<file path="config.mk">
export PLATFORM = asap7
export DESIGN_NAME = vga_sync_decoder
export DESIGN_NICKNAME = d
export VERILOG_FILES = /design/src/rtl/vga_timing_pkg.sv /design/src/rtl/sync_edge_det.sv /design/src/rtl/vga_sync_decoder.sv
export SDC_FILE = /design/constraint.sdc
export NUM_CORES = 1
export LEC_CHECK = 0
export BUFFER_PORTS_ARGS = -buffer_cell BUFx2_ASAP7_75t_R
export CAP_MARGIN = 10
export CORE_MARGIN = 3
export CORE_UTILIZATION = 30
export CORNER = TC
export CTS_BUF_LIST = BUFx8_ASAP7_75t_R BUFx16f_ASAP7_75t_R
export DETAILED_ROUTE_END_ITERATION = 10
export GPL_TIMING_DRIVEN = 0
export SETUP_SLACK_MARGIN = 50.0
export SKIP_LAST_GASP = 1
export SLEW_MARGIN = 0
export SYNTH_ARGS = -nofsm -noshare
export SYNTH_HDL_FRONTEND = slang
export SYNTH_HIERARCHICAL = 1
export SYNTH_MINIMUM_KEEP_SIZE = 0
export SYNTH_SLANG_ARGS = --single-unit
</file>
<file path="constraint.sdc">
# times in ps, capacitances in fF
create_clock -name clk -period 440 [get_ports clk]
set_input_delay 88 -clock clk [delete_from_list [all_inputs] [get_ports clk]]
set_output_delay 88 -clock clk [all_outputs]
set_load 0.5 [all_outputs]
</file>
<file path="src/rtl/vga_timing_pkg.sv">
// Shared 640x480 timing constants, lock-state encoding and coordinate helpers
// for the VGA sync decoder.
package vga_timing_pkg;

    localparam int unsigned COORD_W     = 10;
    localparam int unsigned GOOD_CNT_W  = 3;

    localparam int unsigned H_TOTAL     = 800;
    localparam int unsigned V_TOTAL     = 525;
    localparam int unsigned H_ACT_START = 144;
    localparam int unsigned H_ACT_END   = 784;
    localparam int unsigned V_ACT_START = 35;
    localparam int unsigned V_ACT_END   = 515;

    localparam logic [COORD_W-1:0] COORD_MAX = '1;

    typedef enum logic [1:0] {
        UNLOCKED = 2'd0,
        ACQUIRE  = 2'd1,
        LOCKED   = 2'd2
    } lock_state_t;

    // Increment that sticks at the top of the 10-bit range.
    function automatic logic [COORD_W-1:0] sat_inc(input logic [COORD_W-1:0] v);
        return (v == COORD_MAX) ? v : v + COORD_W'(1);
    endfunction

endpackage

</file>
<file path="src/rtl/sync_edge_det.sv">
// Registers a sync input and flags its rising edge. The register resets high so
// a sync already asserted at reset release is not mistaken for an edge.
module sync_edge_det (
    input  logic clk,
    input  logic rst,
    input  logic sig,
    output logic rise_c
);

    logic q;

    always_ff @(posedge clk or posedge rst) begin
        if (rst) begin
            q <= 1'b1;
        end else begin
            q <= sig;
        end
    end

    assign rise_c = sig & ~q;

endmodule

</file>
<file path="src/rtl/vga_sync_decoder.sv">
// Rebuilds pixel coordinates and active-video from h_sync/v_sync, measures line
// and frame length, and tracks lock against the expected timing.
module vga_sync_decoder #(
    parameter int unsigned H_TOTAL     = vga_timing_pkg::H_TOTAL,
    parameter int unsigned V_TOTAL     = vga_timing_pkg::V_TOTAL,
    parameter int unsigned H_ACT_START = vga_timing_pkg::H_ACT_START,
    parameter int unsigned H_ACT_END   = vga_timing_pkg::H_ACT_END,
    parameter int unsigned V_ACT_START = vga_timing_pkg::V_ACT_START,
    parameter int unsigned V_ACT_END   = vga_timing_pkg::V_ACT_END,
    parameter int unsigned LOCK_FRAMES = 2
) (
    input  logic       clk,
    input  logic       rst,
    input  logic       h_sync,
    input  logic       v_sync,
    output logic [9:0] rec_x,
    output logic [9:0] rec_y,
    output logic       video_on,
    output logic       locked,
    output logic       frame_tick,
    output logic       sync_err,
    output logic [9:0] line_len,
    output logic [9:0] frame_lines
);

    import vga_timing_pkg::*;

    localparam logic [COORD_W-1:0]    H_LAST      = COORD_W'(H_TOTAL - 1);
    localparam logic [COORD_W-1:0]    H_TIMEOUT   = COORD_W'(H_TOTAL);
    localparam logic [COORD_W-1:0]    V_LAST      = COORD_W'(V_TOTAL - 1);
    localparam logic [COORD_W-1:0]    HA_START    = COORD_W'(H_ACT_START);
    localparam logic [COORD_W-1:0]    HA_END      = COORD_W'(H_ACT_END);
    localparam logic [COORD_W-1:0]    VA_START    = COORD_W'(V_ACT_START);
    localparam logic [COORD_W-1:0]    VA_END      = COORD_W'(V_ACT_END);
    localparam logic [GOOD_CNT_W-1:0] LOCK_TARGET = GOOD_CNT_W'(LOCK_FRAMES);

    logic h_rise;
    logic v_rise;

    sync_edge_det u_h_edge (
        .clk    (clk),
        .rst    (rst),
        .sig    (h_sync),
        .rise_c (h_rise)
    );

    sync_edge_det u_v_edge (
        .clk    (clk),
        .rst    (rst),
        .sig    (v_sync),
        .rise_c (v_rise)
    );

    lock_state_t           state;
    logic [GOOD_CNT_W-1:0] good_cnt;
    logic [GOOD_CNT_W-1:0] good_next;
    logic                  line_err;
    logic                  timeout;
    logic                  frame_good;
    logic                  frame_err;
    logic                  any_err;

    // Timing checks evaluated against the coordinates reached before this edge.
    assign line_err   = h_rise && (rec_x != H_LAST);
    assign timeout    = !h_rise && (rec_x == H_TIMEOUT);
    assign frame_good = v_rise && h_rise && (rec_y == V_LAST);
    assign frame_err  = (v_rise && !frame_good) ||
                        (h_rise && !v_rise && (rec_y == V_LAST));
    assign any_err    = line_err || frame_err || timeout;
    assign good_next  = good_cnt + GOOD_CNT_W'(1);

    // Coordinate recovery and line/frame length measurement.
    always_ff @(posedge clk or posedge rst) begin
        if (rst) begin
            rec_x       <= '0;
            rec_y       <= '0;
            line_len    <= '0;
            frame_lines <= '0;
        end else begin
            rec_x <= h_rise ? '0 : sat_inc(rec_x);
            if (v_rise) begin
                rec_y <= '0;
            end else if (h_rise) begin
                rec_y <= sat_inc(rec_y);
            end
            if (h_rise) begin
                line_len <= sat_inc(rec_x);
            end
            if (v_rise) begin
                frame_lines <= sat_inc(rec_y);
            end
        end
    end

    // Lock tracking; errors win over a good frame seen in the same cycle.
    always_ff @(posedge clk or posedge rst) begin
        if (rst) begin
            state      <= UNLOCKED;
            good_cnt   <= '0;
            locked     <= 1'b0;
            frame_tick <= 1'b0;
            sync_err   <= 1'b0;
        end else begin
            frame_tick <= 1'b0;
            sync_err   <= 1'b0;
            case (state)
                UNLOCKED: begin
                    if (v_rise) begin
                        state    <= ACQUIRE;
                        good_cnt <= '0;
                    end
                end
                ACQUIRE: begin
                    if (timeout) begin
                        state <= UNLOCKED;
                    end else if (line_err || frame_err) begin
                        good_cnt <= '0;
                    end else if (frame_good) begin
                        good_cnt <= good_next;
                        if (good_next == LOCK_TARGET) begin
                            state  <= LOCKED;
                            locked <= 1'b1;
                        end
                    end
                end
                LOCKED: begin
                    if (any_err) begin
                        state    <= UNLOCKED;
                        locked   <= 1'b0;
                        sync_err <= 1'b1;
                    end else if (frame_good) begin
                        frame_tick <= 1'b1;
                    end
                end
                default: begin
                    state  <= UNLOCKED;
                    locked <= 1'b0;
                end
            endcase
        end
    end

    assign video_on = locked &&
                      (rec_x >= HA_START) && (rec_x < HA_END) &&
                      (rec_y >= VA_START) && (rec_y < VA_END);

endmodule

</file>
## Yosys cells after proc, flatten, opt, wreduce, memory -nomap -nowiden

Index checks and enable logic that the tools add are counted.

- $add $sub $neg: 3
- Reductions and logical operators: 23
- Equality and inequality tests: 18
- Order comparisons: 4
- Bitwise logic cells: 5
- Mux-type cells: 28

Operators with widths:

| cell | number |
|---|---|
| 10-bit two-way mux | 5 |
| 10-bit equality test (second input constant) | 4 |
| 10-bit by 1-bit adder with 10-bit output (second input constant) | 2 |
| 10-bit less-than comparator (second input constant) | 2 |
| 2-bit two-way mux | 6 |
| 3-bit two-way mux | 4 |
| 2-bit inequality test (second input constant) | 6 |
| 3-bit inequality test (second input constant) | 4 |
| 1-bit logical AND | 11 |
| 10-bit by 6-bit greater-or-equal comparator with 1-bit output (second input constant) | 1 |
| 10-bit by 8-bit greater-or-equal comparator with 1-bit output (second input constant) | 1 |
| 1-bit two-way mux | 10 |
| 10-bit inequality test (second input constant) | 1 |
| 2-bit case mux with 3 select lines | 1 |
| 3-bit case mux with 2 select lines | 1 |
| 6-bit AND reduction | 1 |
| 5-bit AND reduction | 1 |
| 4-bit AND reduction | 1 |
| 2-bit nonzero test | 2 |
| 3-bit by 1-bit adder with 3-bit output (second input constant) | 1 |
| 3-bit by 2-bit equality test with 1-bit output (second input constant) | 1 |
| 1-bit logical NOT | 3 |
| 1-bit logical OR | 3 |
| 1-bit inverter | 3 |
| other kinds (5) | 6 |

- Output and inout port bits: 44
- Word-level logic and storage cells: 92
- Register bits: 50

## Depth between registers and ports, before layout

Gate-level depths: netlist (run 1).

- Word-level depth: 11
- Mapped depth: 7
- Depth with buffers taken out: 7

## By module

Netlist (run 1), hierarchy kept.

Modules (own cells, without submodules):

| module | instances | sequential area each (um^2) | area each (um^2) | cells an instance |
|---|---|---|---|---|
| vga_sync_decoder | 1 | 18.196 | 39.483 | 295 |
| sync_edge_det | 2 | 0.379 | 0.612 | 4 |

## Worst setup path after synthesis (run 1)

Ideal clock, no wire load.

- Kind: register -> register
- Start point: register rec_y[4]
- End point: register good_cnt[2]
- Path slack: 125.8 ps
- Path buffers: 1
- Period minus slack after synthesis: 314.2 ps
- Cell stages (with the launch flop): 8
- Arrival time: 305.6 ps
- Setup time: 8.7 ps
- Cells stage by stage: DFFASRHQNx1 BUFx4f AND5x1 AND5x1 XNOR2x2 AND2x2 OA211x2 OR3x2

- Word-level cells in the longest chain between the ends: 9
- Elaborated cells between the ends (all ways): 12
- Classes of those cells: eq/ne (2); mux (3); reduce/logical (7)

Ends and longest elaborated chain:

| element | RTL line | RTL |
|---|---|---|
| start: declaration | vga_sync_decoder.sv:17 | `output logic [9:0] rec_y,` |
| start signal: assignment | vga_sync_decoder.sv:84 | `rec_y <= sat_inc(rec_y);` |
| 10-bit equality test (*) | vga_sync_decoder.sv:66, vga_sync_decoder.sv:68 |  |
| 1-bit logical AND | vga_sync_decoder.sv:66 | `assign frame_good = v_rise && h_rise && (rec_y == V_LAST);` |
| 1-bit logical NOT | vga_sync_decoder.sv:67 | `assign frame_err = (v_rise && !frame_good) \|\|` |
| 1-bit logical AND | vga_sync_decoder.sv:67 |  |
| 1-bit logical OR | vga_sync_decoder.sv:67 |  |
| 1-bit logical OR | vga_sync_decoder.sv:116 | `end else if (line_err \|\| frame_err) begin` |
| 3-bit two-way mux | vga_sync_decoder.sv:116 |  |
| 3-bit two-way mux | vga_sync_decoder.sv:114 | `if (timeout) begin` |
| 3-bit case mux with 2 select lines | vga_sync_decoder.sv:106 | `case (state)` |
| end signal: assignment | vga_sync_decoder.sv:119 | `good_cnt <= good_next;` |
| end: declaration | vga_sync_decoder.sv:55 | `logic [GOOD_CNT_W-1:0] good_cnt;` |

Mark *: on every way between the ends. The rest lies on a longest branch, timed or not. The select of a mux whose other input is x is not followed.
A chain may end at the register's enable or synchronous reset.

## Final worst setup path (run 1)

- Start point: register rec_y[5]
- End point: output port video_on

- Word-level cells in the longest chain between the ends: 3
- Elaborated cells between the ends (all ways): 4
- Classes of those cells: order compare (2); reduce/logical (2)

Ends and longest elaborated chain:

| element | RTL line | RTL |
|---|---|---|
| 10-bit by 6-bit greater-or-equal comparator with 1-bit output | vga_sync_decoder.sv:145 | `(rec_y >= VA_START) && (rec_y < VA_END);` |
| 1-bit logical AND | vga_sync_decoder.sv:144 | `(rec_x >= HA_START) && (rec_x < HA_END) &&` |
| 1-bit logical AND (*) | vga_sync_decoder.sv:145 |  |
| end: declaration | vga_sync_decoder.sv:18 | `output logic video_on,` |

Mark *: on every way between the ends. The rest lies on a longest branch, timed or not.

==> results_dict.tcl, run 1 <==
set metrics [dict create \
    fp.dieW_um 17.65 \
    report.final.slew_viol_count 0 \
    max_stage_delay_ps 84 \
    totalWireLength_um 901 \
    status "completed" \
    finalClockSkew_ps 3.558 \
    max_cap_viol_count 0 \
    power-per-cell-area_nw_per_um2 6123 \
    overflow 0 \
    hpwl_um 715.4 \
    die_area_um2 311.5 \
    grt_max_degree 27 \
    post-route-util_pct 37.98 \
    cts_tree "done" \
    seq_area_frac_synth_pct 46.56 \
    vdd_ir_drop_max_v 0.002221 \
    ys_types 31 \
    start_util_pct 30.92 \
    cp-startpoint "rec_y[5]" \
    drive_above_1_share_pct 32.76 \
    postCtsSetupBuffers 0 \
    fin_crit_ps 350.7 \
    pin_count 48 \
    tns_ps 0 \
    setup_viol 0 \
    end_kind "output port" \
    post_synth_main_area_contributors "DFFASRHQNx1 (47%), INVx1 (6.2%), NOR2x1 (5.2%), AO21x1 (4.9%), AND2x2 (4.3%)" \
    cts_buffers 5 \
    syn_area_um2 40.71 \
    die_h_um 17.65 \
    grt_use_total_pct 3.553 \
    tightest_slew_ps 114.9 \
    synthToLayoutAreaGrowth_pct 22.85 \
    synth.avg_cell_area_um2 0.1343 \
    leakagePower_nw 37.75 \
    grt_pass1_vias 2703 \
    drtPass1Iterations 4 \
    finalHoldViolCount 0 \
    nets 409 \
    slew_headroom_pct 64.10 \
    drt_iter0_markers 64 \
    yosysTopAreaCell "DFFASRHQNx1" \
    cp.arrival_ps 263 \
    yosysTopAreaCellShare_pct 46.56 \
    cp_max_fo 6 \
    path_clk_slew_ps 19 \
    startpoint_type "flip-flop" \
    antenna_cells 0 \
    cts_resized 0 \
    cts-root-buf "BUFx8" \
    fill_cells 689 \
    min_period_over_period_pct 79.70 \
    rsz0062_at_grt "no" \
    crit_chain "OR2x2, AND5x1, OAI21x1, AND4x1, BUFx2" \
    cts-hold-fix-buffers 0 \
    max-clock-path-buffers 2 \
    avgViaCountPerCell 6.012 \
    grt_pass1_wl_um 1405 \
    wl_per_cell_um 1.839 \
    cpMaxStageDelayCell "DFFASRHQNx1" \
    clock_latency_ps 50 \
    fp.coreArea_um2 131.7 \
    synth.yosys.warnings 34 \
    rr_startpoint "rec_x[0]" \
    fmax_ghz 2.852 \
    ant_nets 0 \
    num_rows 42 \
    drc_errors 0 \
    cts.sinks 50 \
    ys_ff_latch 50 \
    gp_congestion 0.5456 \
    syn_inst 303 \
    hold_path.class "in -> async" \
    h-tree-depth 2 \
    critPathKind "reg -> out" \
    port_buffers 47 \
    vias 2946 \
    crit_required_ps 352 \
]
[cell families after synthesis]
logic type      share of synthesized area [%]
simple gates                            25.04
buf+inv                                 9.384
compound gates                          15.15
flops                                   46.56
xor+xnor                                3.546
other cells                            0.3223
[power breakdown]
group	leakage, nW	switching (mW)	internal [mW]
Combinational	28.6	0.0447	0.0464
Sequential	7.80	0.0144	0.116
Clock	1.32	0.0445	0.0407
[synthesized netlist by cell type (all sizes together)]
master and number:
DFFASRHQN 50, AND4 3, OR2 8, AOI21 8
AND5 5, OA21 12, INV 58, BUF 16
OAI21 5, AO221 1, AND3 9, OR5 5
AO32 2, OR4 2, OA31 1, OR3 16
NAND2 11, TIEHI 3, XNOR2 9, NAND3 1
NOR3 2, AO21 23, OA211 7, AND2 22
NOR2 24
[cell type report]
class,count,area (µm²),share of cell area [%]
Inverter,58,2.552,5.102
Tie cell,50,2.187,4.373
Timing Repair Buffer,48,3.747,7.493
Clock buffer,5,0.8748,1.749
Clock inverter,3,0.1604,0.3207
Multi-Input combinational cell,176,17.80,35.60
Tap cell,84,2.449,4.898
Sequential cell,50,18.95,37.90
Buffer,16,1.283,2.566
[final timing paths]
path | endpoint | slack (ps) | depth (start not counted)
max | video_on | 89 | 5
min | u_v_edge/q | 36 | 2
max reg2reg | rec_x[4] | 110 | 6
min reg2reg | frame_lines[6] | 57 | 1
max in group asynchronous | rec_y[0] | 303 | 3
min in group clk | u_h_edge/q | 40 | 1
[sequential cells by signal, summed over array words and instances (netlist names)]
name         count
good_cnt         3
state            2
rec_x           10
frame_lines     10
line_len        10
locked           1
sync_err         1
frame_tick       1
u_h_edge/q       1
rec_y           10
u_v_edge/q       1
[layer usage]
metal / global-route usage, % / up-vias / part of all wire, % / wire (µm)
M1: - / 1126 / - / -
M2: 7.054 / 1623 / 36 / 324
M3: 7.477 / 160 / 49 / 442
M4: 1.754 / 37 / 11 / 96
M5: 0.9260 / 0 / 4.2 / 38
M6: 0 / 0 / 0 / 0
M7: 0 / - / 0 / 0
[metrics by stage]
| stage | power, mW | area (µm²) | cells | setup slack [ps] | hold slack, ps |
|---|---|---|---|---|---|
| 2_1_floorplan | 0.1996 | 42.76 | 350 | 125.8 | 55.07 |
| 3_5_place_dp | 0.2249 | 48.97 | 482 | 109.3 | 57.52 |
| 4_1_cts | 0.3096 | 50.01 | 490 | 87.54 | 36.18 |
| 3_3_place_gp | 0.2231 | 48.64 | 481 | 111.5 | 57.07 |
| 6_report | 0.3062 | 50.01 | 490 | 89.32 | 36.49 |
| 5_1_grt | 0.3201 | 50.01 | 490 | 81.77 | 34.55 |
[cells in the final DEF (no fill, tap or decap), types with 11 or more instances in the layout]
| cell | n |
|---|---|
| AND2x2 | 20 |
| AO21x1 | 23 |
| BUFx2 | 57 |
| DFFASRHQNx1 | 50 |
| INVx1 | 59 |
| NAND2x1 | 11 |
| NOR2x1 | 24 |
| OA21x2 | 12 |
| OR3x1 | 15 |
| TIEHIx1 | 50 |
[worst max-delay path, delay by kind of cell (launching register included)]
kind,cells,cell delay [ps]
buffers and inverters,1,20
flip-flops,1,84
AO/OA/AOI/OAI,1,8
AND/OR/NAND/NOR,3,100
(Power assumes the default switching activity.)
==> inputs of run 2 (changes only) <==
Settings changed: ABC_AREA set to 1.
Clock period 440 ps to 300 ps, I/O delays scaled along.
==> run 2 against run 1 <==
Against the previous run:
- the run now ends with setup timing unresolved
- area after synthesis up 7.1%
- sequential share of layout area down 5.0 points
- via count up 4.4%
- first-iteration DRC count down 14%
- critical path depth up 1
- worst hold slack worse by 28 ps
- largest power group unchanged
- cell area up 15%
==> results_dict.tcl, run 2 <==
set metrics [dict create \
    rr_startpoint "rec_y[7]" \
    use_m3_pct 7.075 \
    power-per-cell-area_nw_per_um2 7854 \
    p_total_mw 0.4528 \
    setup_viol 1 \
    fill_cells 700 \
    max-clock-path-buffers 2 \
    final_cell_mix "INVx1 (52), DFFASRHQNx1 (50), TIEHIx1 (50)" \
    yosysTopAreaCellShare_pct 43.46 \
    instances_no_fill 548 \
    ant_nets 0 \
    final_common_cell "INVx1" \
    drt_iter0_markers 55 \
    wl_per_cell_um 1.735 \
    hold_path.class "in -> async" \
    pin_count 48 \
    hpwl_um 728.2 \
    violations "setup timing" \
    totalWireLength_um 951 \
    antenna_cells 0 \
    fmax_ghz 3.152 \
    grt_pass1_vias 2917 \
    end_kind "output port" \
    vias 3075 \
    drive_above_1_share_pct 37.88 \
    die_h_um 18.06 \
    cts.sinks 50 \
    max_cap_viol_count 0 \
    post_synth_main_area_contributors "DFFASRHQNx1 (43%), NOR2x1 (9.0%), INVx1 (6.1%), OAI21x1 (5.6%), AOI21x1 (4.0%)" \
    gp_congestion 0.5382 \
    leakagePower_nw 48.80 \
    nets 466 \
    cts_tree "done" \
    seq_area_frac_synth_pct 43.46 \
    cp.arrival_ps 257 \
    clock_latency_ps 50 \
    grt_use_total_pct 3.579 \
    yosysTopAreaCell "DFFASRHQNx1" \
    startpoint_type "flip-flop" \
    start_util_pct 31.33 \
    syn_inst 319 \
    path_clk_slew_ps 18 \
    cts-root-buf "BUFx8" \
    fp.dieW_um 18.06 \
    avgViaCountPerCell 5.611 \
    port_buffers 47 \
    crit_required_ps 240 \
    synth.avg_cell_area_um2 0.1367 \
    overflow 0 \
    ys_types 39 \
    rsz0062_at_grt "yes" \
    fin_crit_ps 317.2 \
    synth.yosys.warnings 34 \
    synth.top_cells.by_count "INVx1 (61), DFFASRHQNx1 (50), NOR2x1 (45)" \
    num_rows 43 \
    fp.coreArea_um2 139.2 \
    grt_pass1_wl_um 1512 \
    finalInstanceArea_um2 57.65 \
    finalHoldViolCount 0 \
    cp-startpoint "rec_x[9]" \
    tightest_slew_ps 97.39 \
    drc_errors 0 \
    post-route-util_pct 41.42 \
    synthToLayoutAreaGrowth_pct 32.20 \
    grt_max_degree 32 \
    synth_flop_cell "DFFASRHQNx1" \
    cp_max_fo 3 \
    syn_area_um2 43.61 \
    multi_input_area_um2 20.88 \
    drtPass1Iterations 4 \
    seq_area_um2 18.95 \
    place_ws_ps -5.805 \
    setup_ws_ps -17.23 \
    h-tree-depth 2 \
    place_area_um2 52.11 \
    grt_use_m2_pct 7.301 \
    critPathKind "reg -> out" \
    report.final.slew_viol_count 0 \
    ys_ff_latch 50 \
    m4_usage_pct 2.332 \
    dpl.cell_count 500 \
    busiest_layer "M2" \
    finalClockSkew_ps 3.856 \
    min_period_over_period_pct 105.7 \
    cts_buffers 5 \
    synthArstFlopShare_pct 100.0 \
    slew_headroom_pct 69.57 \
    status "complete, but fails checks" \
    die_area_um2 326.0 \
    yosysMostFrequentCell "INVx1" \
    vdd_ir_drop_max_v 0.002401 \
]
## run 2: changes by cell type after synthesis, sizes merged, moves of 6 or more
cell | previous run | this run
NOR2 | 24 | 52
OAI21 | 5 | 21
NAND2 | 11 | 23
INV | 58 | 69
AND2 | 22 | 13
OR3 | 16 | 7
BUF | 16 | 8
XNOR2 | 9 | 1
AOI21 | 8 | 15
OR2 | 8 | 1
AO21 | 23 | 17
OA211 | 7 | 1
## run 2: report_power, final
| group | internal [mW] | leakage, nW | total [mW] | switching, mW |
|---|---|---|---|---|
| Clock | 0.0594 | 1.32 | 0.124 | 0.0643 |
| Combinational | 0.0661 | 39.6 | 0.151 | 0.0852 |
| Sequential | 0.163 | 7.91 | 0.178 | 0.0147 |
## run 2: layer usage
layer | part of all wire [%] | wire length [µm]
M7 | 0 | 0
M6 | 0 | 0
M5 | 2.2 | 21
M4 | 13 | 120
M3 | 49 | 464
M2 | 36 | 345
## run 2: cells by family after synthesis
family,share of synthesized area [%]
other cells,0.3009
flops,43.46
xor+xnor,2.207
buf+inv,9.361
simple gates,26.41
compound gates,18.25
## run 2: layout make-up
type / count / area share [%]
Inverter: 69 / 6.045
Tap cell: 86 / 4.350
Multi-Input combinational cell: 189 / 36.22
Tie cell: 50 / 3.794
Buffer: 8 / 1.619
Timing Repair Buffer: 89 / 13.35
Clock buffer: 5 / 1.517
Clock inverter: 2 / 0.2276
Sequential cell: 50 / 32.88
## run 2: final timing paths
path / depth (start not counted) / slack (ps) / end
max in group asynchronous: 3 / 196 / good_cnt[2]
setup reg to reg: 8 / 28 / rec_y[2]
hold reg to reg: 1 / 57 / locked
min in group clk: 1 / 12 / u_v_edge/q
setup / recovery: 6 / -17 / video_on
hold / removal: 2 / 9 / u_h_edge/q
## run 2: through the flow
step	setup TNS, ps	hold WS (ps)
floorplan	0	40.95
global placement	-6.749	56.62
detailed placement	-15.85	57.18
CTS	-20.64	8.058
global route	-26.80	6.954
finish	-17.23	8.872
## run 2: timing repair
action                                  CTS  global route
gates resized for setup                  13            14
setup buffers                            35             6
hold buffers                              0             0
pin swaps                                24            18
endpoints found under the setup margin   42            40
## run 2: worst max-delay path, stage by stage, from the launching register on
cell and delay [ps]:
DFFASRHQNx1 74, BUFx3 28, INVx2 7, OR3x1 29
OA211x2 33, AND3x1 18, BUFx3 17
==> inputs of run 3 (changes only) <==
Settings changed: CTS_CLUSTER_SIZE set to 14, PLACE_DENSITY set to 0.52.
==> run 3 against run 2 <==
Against the previous run:
- the flow still finishes with violations (setup timing)
- sequential cell count is the same
- routed wire length rose by 3.8%
- sequential share of layout area shrank 0.57 points
- clock power increased by 5%
- non-clock buffer count rose by 6
- cell area increased by 1.8%
- combinational power barely moved
- worst setup slack worse by 0.30 ps
- die area unchanged
- clock-buffer cell count increased by 1
- worst hold slack about the same
- fmax barely moved
- largest power group unchanged
==> results_dict.tcl, run 3 (synthesis results as in run 2) <==
set metrics [dict create \
    grt_pass1_vias 2947 \
    final_common_cell "INVx1" \
    wl_m2_um 375 \
    vias 3047 \
    ant_nets 0 \
    setup_viol 1 \
    vdd_ir_drop_max_v 0.002841 \
    finalHoldViolCount 0 \
    min_period_over_period_pct 105.8 \
    power-per-cell-area_nw_per_um2 7833 \
    overflow 0 \
    totalWireLength_um 987 \
    max_cap_viol_count 0 \
    fin_crit_ps 317.5 \
    fp.coreArea_um2 139.2 \
    wl_m4_um 81 \
    r2r-end "rec_y[2]" \
    cts-root-buf "BUFx8" \
    violations "setup timing" \
    finalInstanceArea_um2 58.67 \
    cts_tree "done" \
    max-clock-path-buffers 2 \
    rr_startpoint "rec_y[5]" \
    finalClockSkew_ps 2.839 \
    cp_max_fo 3 \
    path_clk_slew_ps 18 \
    wl_m3_um 494 \
    leakagePower_nw 50.51 \
    wl_per_cell_um 1.785 \
    end_kind "output port" \
    multi_input_area_um2 21.24 \
    p_total_mw 0.4596 \
    avgViaCountPerCell 5.510 \
    r2r_cells 7 \
    drive_above_1_share_pct 39.83 \
    r2r_setup_slack_ps 34 \
    die_area_um2 326.0 \
    cts_buffers 5 \
    num_rows 43 \
    drtPass1Iterations 4 \
    fill_cells 745 \
    nets 472 \
    startpoint_type "flip-flop" \
    port_buffers 47 \
    start_util_pct 31.33 \
    slew_headroom_pct 70.61 \
    final_cell_mix "INVx1 (51), BUFx2 (50), DFFASRHQNx1 (50), TIEHIx1 (50), BUFx3 (42)" \
    grt_use_total_pct 3.781 \
    rsz0062_at_grt "yes" \
    crit_required_ps 240 \
    status "complete, but fails checks" \
    synthToLayoutAreaGrowth_pct 34.54 \
    grt_max_degree 21 \
    hold_path.class "in -> async" \
    seq_area_um2 18.95 \
    antenna_cells 0 \
    cp.arrival_ps 258 \
    h-tree-depth 2 \
    dr.max_layer_used "M5" \
    setup_ws_ps -17.53 \
    pin_count 48 \
    gp_congestion 0.5170 \
    critPathKind "reg -> out" \
    die_h_um 18.06 \
    clock_latency_ps 50 \
    place_area_um2 52.28 \
    fp.dieW_um 18.06 \
    tightest_slew_ps 94.06 \
    drt_iter0_markers 85 \
    hpwl_um 761.9 \
    grt_pass1_wl_um 1550 \
    fmax_ghz 3.149 \
    cts.sinks 50 \
    drc_errors 0 \
    report.final.slew_viol_count 0 \
]
==> run 3: cell types whose count changed in the layout (fill, tap and decap cells not counted), moves of 2 or more <==
cell / previous run / this run
NAND2x1: 15 / 13
NOR2x2: 10 / 12
NAND2x2: 8 / 10
NOR2x1: 42 / 40
BUFx3: 39 / 42
BUFx2: 48 / 50
==> run 3: cell type report <==
cell class                 instances  area share [%]
timing repair buffer              95           14.17
inverter                          69           5.939
clock buffer                       6           1.789
multi-input combinational        189           36.21
sequential                        50           32.31
buffer                             8           1.590
tap                               86           4.274
tie                               50           3.728
==> run 3: routing by layer <==
metal  up-vias  global-route usage (%)
M1        1227                       -
M3          96                   7.771
M2        1692                   7.507
M6           0                       0
M7           -                       0
M4          32                   1.911
M5           0                   1.183
==> run 3: metrics by stage <==
stage          worst slack, ps  util [%]  hold slack (ps)  setup TNS (ps)  cells
2_1_floorplan            30.99         -            40.95               0    366
5_1_grt                 -27.55     42.15            7.048          -27.55    553
6_report                -17.53     42.15            8.870          -17.53    553
3_5_place_dp            -7.134     37.57            57.94          -18.63    501
3_3_place_gp            -6.147     37.20            57.10          -16.73    499
4_1_cts                 -19.28     41.46            7.481          -19.28    546
==> run 3: how the worst max path moves through the flow <==
stage	slack, ps	start	end	cells past startpoint
floorplan	31	rec_x[1]	line_len[2]	8
global placement	-6	h_sync	good_cnt[0]	11
detailed placement	-7	h_sync	good_cnt[0]	11
CTS	-19	rec_x[9]	video_on	6
global route	-28	rec_x[8]	video_on	6
finish	-18	rec_x[8]	video_on	6
==> run 3: power by group <==
group / switching, mW / internal, mW
Sequential: 0.0146 / 0.163
Combinational: 0.0852 / 0.0663
Clock: 0.0619 / 0.0682
Total: 0.162 / 0.298
==> run 3: worst max-delay path: stages, from the launching register on <==
cell,delay [ps]
DFFASRHQNx1,71
BUFx3,27
INVx2,8
OR3x1,30
OA211x2,34
AND3x1,18
BUFx2,19
==> run 3: timing repair <==
action | CTS | global route
pin swaps | 20 | 23
hold buffers | 0 | 0
setup endpoints to repair | 43 | 43
gates resized for setup | 19 | 10
setup buffers | 39 | 7
